## src/rtl/alu_serial_ctrl.sv

```systemverilog
// Bit-serial ALU controller: sequences one 1-bit ALU slice over WIDTH bits, LSB first,
// then publishes result and flags together with a one-cycle done pulse.

module alu_bit_slice (
  input  logic       a,
  input  logic       b,
  input  logic       cin,
  input  logic       invtb,
  input  logic [2:0] command,
  output logic       result,
  output logic       cout
);
  logic bb;
  logic sum;

  assign bb   = b ^ invtb;
  assign sum  = a ^ bb ^ cin;
  assign cout = (a & bb) | (a & cin) | (bb & cin);

  always_comb begin
    result = sum;
    case (command)
      3'd2:    result = a ^ b;
      3'd4:    result = a & b;
      3'd5:    result = ~(a & b);
      3'd6:    result = ~(a | b);
      3'd7:    result = a | b;
      default: result = sum;
    endcase
  end
endmodule

module alu_serial_ctrl #(
  parameter int WIDTH = 32
) (
  input  logic             clk,
  input  logic             rst_n,
  input  logic             start,
  input  logic [2:0]       command,
  input  logic [WIDTH-1:0] a,
  input  logic [WIDTH-1:0] b,
  output logic             ready,
  output logic             done,
  output logic [WIDTH-1:0] result,
  output logic             carryout,
  output logic             overflow,
  output logic             zero
);
  localparam int IW = $clog2(WIDTH);
  localparam logic [IW-1:0] LAST_IDX = IW'(WIDTH - 1);
  localparam logic [2:0] CMD_SUB = 3'd1;
  localparam logic [2:0] CMD_SLT = 3'd3;

  typedef enum logic [1:0] {IDLE, RUN, FIN} state_t;

  state_t           state_reg;
  logic [2:0]       cmd_reg;
  logic [WIDTH-1:0] a_sh_reg;
  logic [WIDTH-1:0] b_sh_reg;
  logic [WIDTH-1:0] res_sh_reg;
  logic [IW-1:0]    idx_reg;
  logic             carry_reg;
  logic             cin_last_reg;

  logic             slice_res;
  logic             slice_cout;
  logic             invtb;
  logic             arith;
  logic             ovf_fin;
  logic [WIDTH-1:0] res_fin;

  assign ready = (state_reg == IDLE);
  assign invtb = (cmd_reg == CMD_SUB) || (cmd_reg == CMD_SLT);
  assign arith = (cmd_reg == 3'd0) || invtb;

  alu_bit_slice u_slice (
    .a       (a_sh_reg[0]),
    .b       (b_sh_reg[0]),
    .cin     (carry_reg),
    .invtb   (invtb),
    .command (cmd_reg),
    .result  (slice_res),
    .cout    (slice_cout)
  );

  // In FIN, carry_reg holds the MSB carry-out and cin_last_reg the carry into the MSB.
  assign ovf_fin = arith & (cin_last_reg ^ carry_reg);
  assign res_fin = (cmd_reg == CMD_SLT) ? {{(WIDTH-1){1'b0}}, res_sh_reg[WIDTH-1] ^ ovf_fin}
                                        : res_sh_reg;

  always_ff @(posedge clk or negedge rst_n) begin
    if (!rst_n) begin
      state_reg    <= IDLE;
      cmd_reg      <= '0;
      a_sh_reg     <= '0;
      b_sh_reg     <= '0;
      res_sh_reg   <= '0;
      idx_reg      <= '0;
      carry_reg    <= 1'b0;
      cin_last_reg <= 1'b0;
      result       <= '0;
      carryout     <= 1'b0;
      overflow     <= 1'b0;
      zero         <= 1'b1;
      done         <= 1'b0;
    end else begin
      done <= 1'b0;
      case (state_reg)
        IDLE: begin
          if (start) begin
            cmd_reg    <= command;
            a_sh_reg   <= a;
            b_sh_reg   <= b;
            idx_reg    <= '0;
            carry_reg  <= (command == CMD_SUB) || (command == CMD_SLT);
            res_sh_reg <= '0;
            state_reg  <= RUN;
          end
        end
        RUN: begin
          res_sh_reg[idx_reg] <= slice_res;
          carry_reg           <= slice_cout;
          cin_last_reg        <= carry_reg;
          a_sh_reg            <= a_sh_reg >> 1;
          b_sh_reg            <= b_sh_reg >> 1;
          idx_reg             <= idx_reg + 1'b1;
          if (idx_reg == LAST_IDX) state_reg <= FIN;
        end
        FIN: begin
          result    <= res_fin;
          carryout  <= arith & carry_reg;
          overflow  <= ovf_fin;
          zero      <= (res_fin == '0);
          done      <= 1'b1;
          state_reg <= IDLE;
        end
        default: state_reg <= IDLE;
      endcase
    end
  end
endmodule

```

## config.mk

```make
export PLATFORM = asap7
export DESIGN_NAME = alu_serial_ctrl
export DESIGN_NICKNAME = d
export VERILOG_FILES = /design/src/rtl/alu_serial_ctrl.sv
export SDC_FILE = /design/constraint.sdc
export NUM_CORES = 1
export LEC_CHECK = 0
export BUFFER_PORTS_ARGS = -buffer_cell BUFx2_ASAP7_75t_R
export CAP_MARGIN = 20
export CORE_ASPECT_RATIO = 1.1
export CORE_MARGIN = 1.5
export CORE_UTILIZATION = 30
export CORNER = WC
export DETAILED_ROUTE_END_ITERATION = 6
export SYNTH_ARGS = -nofsm -noshare
export SYNTH_HDL_FRONTEND = slang
export SYNTH_SLANG_ARGS = --single-unit
```

## constraint.sdc

```tcl
# times in ps, capacitances in fF
create_clock -name clk -period 940 [get_ports clk]
set_input_delay 47 -clock clk [delete_from_list [all_inputs] [get_ports clk]]
set_output_delay 47 -clock clk [all_outputs]
set_load 1 [all_outputs]
```

==> results of run 1 <==
[how the worst max path moves through the flow]
stage / end / from / cells past startpoint
finish: res_sh_reg[14] / cmd_reg[0] / 8
global route: res_sh_reg[15] / cmd_reg[0] / 8
global placement: res_sh_reg[11] / cmd_reg[0] / 8
detailed placement: res_sh_reg[10] / cmd_reg[0] / 8
CTS: res_sh_reg[10] / cmd_reg[0] / 8
floorplan: res_sh_reg[21] / cmd_reg[0] / 9
[cell families after synthesis]
group                      count (synthesis)
AOI/OAI and AO/OA                        238
and+or+nand+nor                          192
DFF                                      144
buffers and inverters                    114
xor gates and xnor gates                   4
adders and majority gates                  1
other                                      1
[worst register-to-register path: stages (launching register included)]
cell and delay, ps:
DFFASRHQNx1 117, INVx1 50, NAND2x1 38, XNOR2x2 63, FAx1 59, AO21x1 41
AO21x1 31, OA211x2 114, AO21x2 75
[per-layer routing]
layer | vias to the layer above | GRT usage, % | routed length [um]
M4 | 53 | 1.87 | 165
M5 | 0 | 1.42 | 57
M6 | 0 | 0 | 0
M2 | 4238 | 13.1 | 909
M3 | 328 | 11.6 | 1120
M7 | - | 0 | 0
M1 | 2871 | - | -
[layout make-up]
class / instances / share of cell area, %
multi-input combinational: 435 / 34.4
inverter: 60 / 1.97
clock inverter: 12 / 1.54
tap: 146 / 3.16
timing repair buffer: 199 / 11.0
tie: 144 / 4.67
clock buffer: 20 / 2.74
sequential: 144 / 40.5
[power by group through the flow]
| stage | logic (uW) | clock network, uW | registers, uW |
|---|---|---|---|
| 6_report | 324 | 133 | 260 |
| 5_1_grt | 346 | 140 | 264 |
| 4_1_cts | 327 | 135 | 260 |
| 3_5_place_dp | 323 | 0 | 263 |
| 3_3_place_gp | 319 | 0 | 262 |
| 2_1_floorplan | 305 | 0 | 250 |
[placed cells by master (no fill, tap or decap), drive strengths merged]
master / instances
OA211: 72
OA21: 5
TIEHI: 144
NAND2: 70
AND4: 7
AND5: 1
XOR2: 1
XNOR2: 3
OR4: 2
AO31: 1
OR2: 1
AOI21: 65
OR3: 40
AO32: 5
FA: 1
DFFASRHQN: 144
INV: 68
OAI21: 32
NOR3: 13
NOR2: 7
AND2: 34
AND3: 17
CKINVDC: 4
AOI211: 13
AO21: 45
BUF: 219
[through the flow]
| stage | utilization [%] | setup slack, ps | instance area, um^2 | instances | hold WS, ps |
|---|---|---|---|---|---|
| after detailed placement | 34.6 | 353 | 123 | 1046 | 73.3 |
| after floorplan | - | 416 | 114 | 837 | 4.16 |
| final | 37.9 | 341 | 135 | 1160 | 7.10 |
| after global routing | 37.9 | 319 | 135 | 1160 | 0.768 |
| after global placement | 34.6 | 357 | 123 | 1046 | 71.9 |
| after CTS | 37.8 | 345 | 134 | 1154 | 0.304 |
==> flow_summary_export.csv, run 1 <==
group,metric,value,unit
clock_tree,cts-root-buf,"BUFx4",
grt,grt_start_max_net_pins,71,
synthesis,synth-compound-area-share,25.6,%
sta,max_freq,1670,MHz
grt,first_global_vias,7051,
synthesis,yosysUniqueCellTypes,29,
die,initial_core_util,30.4,%
clock_tree,cts_setup_buffers,0,
die,coreArea,355,um^2
grt,grt.overflow.total,0,
placement,hpwlAfterDp,1530,um
clock_tree,clkTransAtPathRegs,26,ps
setup_path,cp.arrival,711,ps
setup_path,crit_buf_inv,1,
power_and_ir_drop,p_seq_share,36.2,%
setup_path,cp-end-kind,"flip-flop",
detailed_routing,wl,2250,um
finish,syn_to_final_growth,24.8,%
synthesis,yosys.cell_count.top_type,"DFFASRHQNx1",
finish,diodes,0,
detailed_routing,drc,0,
detailed_routing,via_count,7490,
setup_path,r2r_cells,8,
setup_path,crit_path_max_incr_delay,117,ps
sta,hold_viol_final,0,
power_and_ir_drop,p_leak,1.30,uW
setup_path,worstPathRequired,1052,ps
sta,rsz0062_at_grt,"false",
setup_path,critPathMaxFanout,32,
synthesis,syn_area,108,um^2
clock_tree,htree_levels,4,
synthesis,synth_flop_cell,"DFFASRHQNx1",
finish,final_nets,1072,
sta,maxSlewHeadroom,13.4,%
sta,slew_viol_final,0,
synthesis,ys_ff_latch,144,
power_and_ir_drop,power.switching,276,uW
outcome,outcome,"finished clean",
clock_tree,clkLatencyLatePin,124,ps
power_and_ir_drop,ir_worst_vdd,1630,uV
placement,portBuffers,106,
synthesis,async_flop_share,100,%
power_and_ir_drop,clkPwrFrac,18.5,%
hold_path,whs_endpoint,"a_sh_reg[15]",
synthesis,yosys.area.top_type_share,50.5,%
synthesis,synth.area.top_cells,"DFFASRHQNx1 (51%), OA211x2 (7.8%), AOI21x1 (7.0%)",
detailed_routing,ant_nets,0,
die,ios,107,
clock_tree,cts_buffers,17,
synthesis,synth_comb_area_leader,"compound AO/OA/AOI/OAI gates",
sta,finClkSkew,8.02,ps
power_and_ir_drop,powerDensity,5310,nW/um^2
power_and_ir_drop,intPower,439,uW
hold_path,holdPathStages,5,
setup_path,worst_path_most_repeated_cell,"AO21x1",
setup_path,startpoint_type,"flip-flop",
clock_tree,clk_path_buf_depth,2,
placement,routabilityCongestion,0.537,
hold_path,min_path_type,"input pin to flip-flop",
synthesis,netlist.top_cell.by_area,"DFFASRHQNx1",
detailed_routing,dr.pass1.iters,4,
sta,worst_pin_slew,277,ps
setup_path,cp_slowest_cell,"DFFASRHQNx1",
hold_path,hp-start,"a[15]",
finish,regArea,54.6,um^2
power_and_ir_drop,combinationalPowerShare,45.2,%
sta,period_minus_slack,599,ps
finish,nFillCells,1750,
power_and_ir_drop,total_power,717,uW
setup_path,reg2reg_from,"cmd_reg[0]",
detailed_routing,wl_per_cell,1.94,um
clock_tree,holdBufCountCts,76,
die,die-height,22.9,um
finish,multi_input_area,46.4,um^2
synthesis,synth_xor_area_share,0.594,%
synthesis,ys_warn_count,1,
clock_tree,cts_sinks,144,
job,cap_violations,0,
setup_path,worstSetupPathType,"flip-flop to flip-flop",
finish,drive_gt1_share,37.5,%
synthesis,ys_seq_area_share,50.5,%
synthesis,synthAdderAreaFrac,0.189,%
setup_path,worstReg2RegEnd,"res_sh_reg[14]",
setup_path,crit_chain,"INVx1 -> NAND2x1 -> XNOR2x2 -> FAx1 -> AO21x1 -> AO21x1 -> OA211x2 -> AO21x2",
die,fp.dieArea,483,um^2
sta,finalSetupViolCount,0,
detailed_routing,first_iter_violations,204,
setup_path,cp_top_family,"compound AO/OA/AOI/OAI gates",
synthesis,synth_area_per_cell,0.156,um^2
sta,finalCritPeriodShare,63.7,%
grt,grtUsageTotal,5.75,%
sta,setup_tns,0,ps
die,rows,73,
setup_path,r2r_setup_slack,341,ps
detailed_routing,vias_per_cell,6.46,
synthesis,netlist_instances,694,
die,die_x,21.1,um
clock_tree,cts_tree,"built",
power_and_ir_drop,sw_frac_of_total,38.5,%
synthesis,synth_common_cells,"DFFASRHQNx1 (144), OA211x2 (72), NAND2x1 (70)",
synthesis,synth-simple-area-share,16.6,%
grt,grt_pass1_wl,3660,um
No activity file was read; power rests on OpenSTA's default activity.
==> inputs of run 2 (changes only) <==
==> constraint.sdc (replaced) <==
# times in ps, capacitances in fF
create_clock -name clk -period 560 [get_ports clk]
set_input_delay 28 -clock clk [delete_from_list [all_inputs] [get_ports clk]]
set_output_delay 28 -clock clk [all_outputs]
set_load 1 [all_outputs]
==> run 2 against run 1 <==
Via count is 6.2% higher. Critical path depth stayed put. Clock skew is 0.075 ps higher. Utilization is 1.3 points higher. Largest cell class unchanged. Largest power group unchanged.
==> flow_summary_export.csv, run 2 (synthesis gave the netlist of run 1 again) <==
group,metric,value,unit
clock_tree,clkLatencyLatePin,125,ps
power_and_ir_drop,p_leak,1.39,uW
setup_path,startpoint_type,"flip-flop",
clock_tree,clk_path_buf_depth,2,
clock_tree,clkTransAtPathRegs,25,ps
clock_tree,cts_sinks,144,
setup_path,r2r_cells,8,
placement,pre_cts_ws,21.6,ps
sta,slew_viol_final,0,
finish,nFillCells,1674,
sta,worst_pin_slew,207,ps
detailed_routing,vias_per_cell,6.46,
finish,diodes,0,
hold_path,min_path_type,"input pin to async pin",
job,cap_violations,0,
sta,finalCritPeriodShare,92.7,%
setup_path,worstSetupPathType,"flip-flop to flip-flop",
sta,setup_tns,0,ps
power_and_ir_drop,powerDensity,8820,nW/um^2
sta,finClkSkew,8.10,ps
sta,worst_slack,40.7,ps
detailed_routing,via_count,7956,
detailed_routing,wl_per_cell,1.94,um
setup_path,crit_path_max_incr_delay,92,ps
placement,hpwlAfterDp,1580,um
die,rows,73,
die,die_x,21.1,um
sta,rsz0062_at_grt,"false",
die,die-height,22.9,um
placement,portBuffers,106,
grt,grt.overflow.total,0,
placement,dp.cells,1054,
finish,layout_common_cells,"BUFx2 (260), DFFASRHQNx1 (144), TIEHIx1 (144), OA211x2 (73), NAND2x1 (70)",
setup_path,reg2reg_from,"cmd_reg[0]",
sta,max_freq,1930,MHz
die,initial_core_util,30.4,%
clock_tree,cts_buffers,17,
sta,hold_viol_final,0,
power_and_ir_drop,total_power,1230,uW
die,ios,107,
sta,finalSetupViolCount,0,
finish,syn_to_final_growth,29.2,%
finish,final_nets,1143,
setup_path,r2r_setup_slack,41,ps
detailed_routing,drc,0,
power_and_ir_drop,ir_worst_vdd,2360,uV
grt,first_global_vias,7528,
detailed_routing,wl,2390,um
sta,maxSlewHeadroom,35.4,%
clock_tree,cts_setup_buffers,0,
die,coreArea,355,um^2
grt,grtUsageTotal,5.97,%
clock_tree,cts_tree,"built",
detailed_routing,dr.pass1.iters,4,
grt,grt_pass1_wl,3830,um
setup_path,worstReg2RegEnd,"res_sh_reg[10]",
detailed_routing,first_iter_violations,214,
setup_path,crit_buf_inv,1,
finish,layout_commonest_cell,"BUFx2",
setup_path,worstPathRequired,672,ps
finish,drive_gt1_share,41.6,%
setup_path,critPathMaxFanout,16,
setup_path,cp_slowest_cell,"OA211x2",
setup_path,cp.arrival,632,ps
setup_path,worst_path_most_repeated_cell,"AO21x1",
setup_path,crit_chain,"INVx1 -> NAND2x1 -> XNOR2x2 -> FAx1 -> AO21x1 -> AO21x1 -> OA211x2 -> AO21x2",
placement,routabilityCongestion,0.530,
die,fp.dieArea,483,um^2
finish,final_cells,1231,
grt,grt_start_max_net_pins,54,
detailed_routing,ant_nets,0,
clock_tree,cts-root-buf,"BUFx4",
sta,period_minus_slack,519,ps
setup_path,cp_top_family,"compound AO/OA/AOI/OAI gates",
clock_tree,htree_levels,4,
setup_path,cp-end-kind,"flip-flop",
outcome,outcome,"finished clean",
[run 2: cell types whose count changed in the layout (fill, tap and decap cells not counted), moves of 2 or more]
cell / change
INVx4: +3
CKINVDCx6p67: -2
BUFx10: +2
BUFx2: +64
BUFx3: +4
CKINVDCx5p33: -2
INVx3: -3
[run 2: layout make-up]
cell class,instances,area (um^2),area share (%)
tie cells,144,6.30,4.51
well taps,146,4.26,3.05
clock inverters,9,0.889,0.637
repair buffers,269,20.1,14.4
multi-input cells,436,46.6,33.3
clock buffers,23,4.27,3.06
flip-flops and latches,144,54.6,39.1
inverters,60,2.65,1.90
[run 2: worst min-delay path, delay by kind of cell]
family                 cells  cell delay (ps)
buffers and inverters      5              148
[run 2: stage by stage]
step           area, um^2  util [%]  hold slack, ps
2_1_floorplan         114         -           -14.8
3_3_place_gp          124      34.8            48.7
3_5_place_dp          124      34.8            49.2
4_1_cts               140      39.2            1.89
5_1_grt               140      39.3           0.355
6_report              140      39.3            4.87
[run 2: routing by layer]
layer / track usage (%) / wire length [um]
M2: 13.4 / 953
M3: 12.5 / 1230
M4: 1.80 / 160
M5: 1.33 / 49
M6: 0 / 0
M7: 0 / 0
[run 2: what timing repair did]
action,in CTS,in global routing
endpoints found under the hold margin,119,0
setup endpoints to repair,0,27
hold buffers,144,0
[run 2: worst max path at each step]
stage                    start             end  depth (start not counted)
global placement    cmd_reg[0]  res_sh_reg[12]                          8
finish              cmd_reg[0]  res_sh_reg[10]                          8
detailed placement  cmd_reg[0]  res_sh_reg[11]                          8
global route        cmd_reg[0]  res_sh_reg[17]                          8
floorplan           cmd_reg[0]  res_sh_reg[21]                          9
CTS                 cmd_reg[0]  res_sh_reg[13]                          8
[run 2: where the power goes]
part | switching, uW | total, uW | internal, uW | leakage (uW)
registers | 81.9 | 431 | 349 | 0.312
logic | 285 | 569 | 282 | 0.977
clock network | 101 | 231 | 130 | 0.102
total | 468 | 1230 | 761 | 1.39
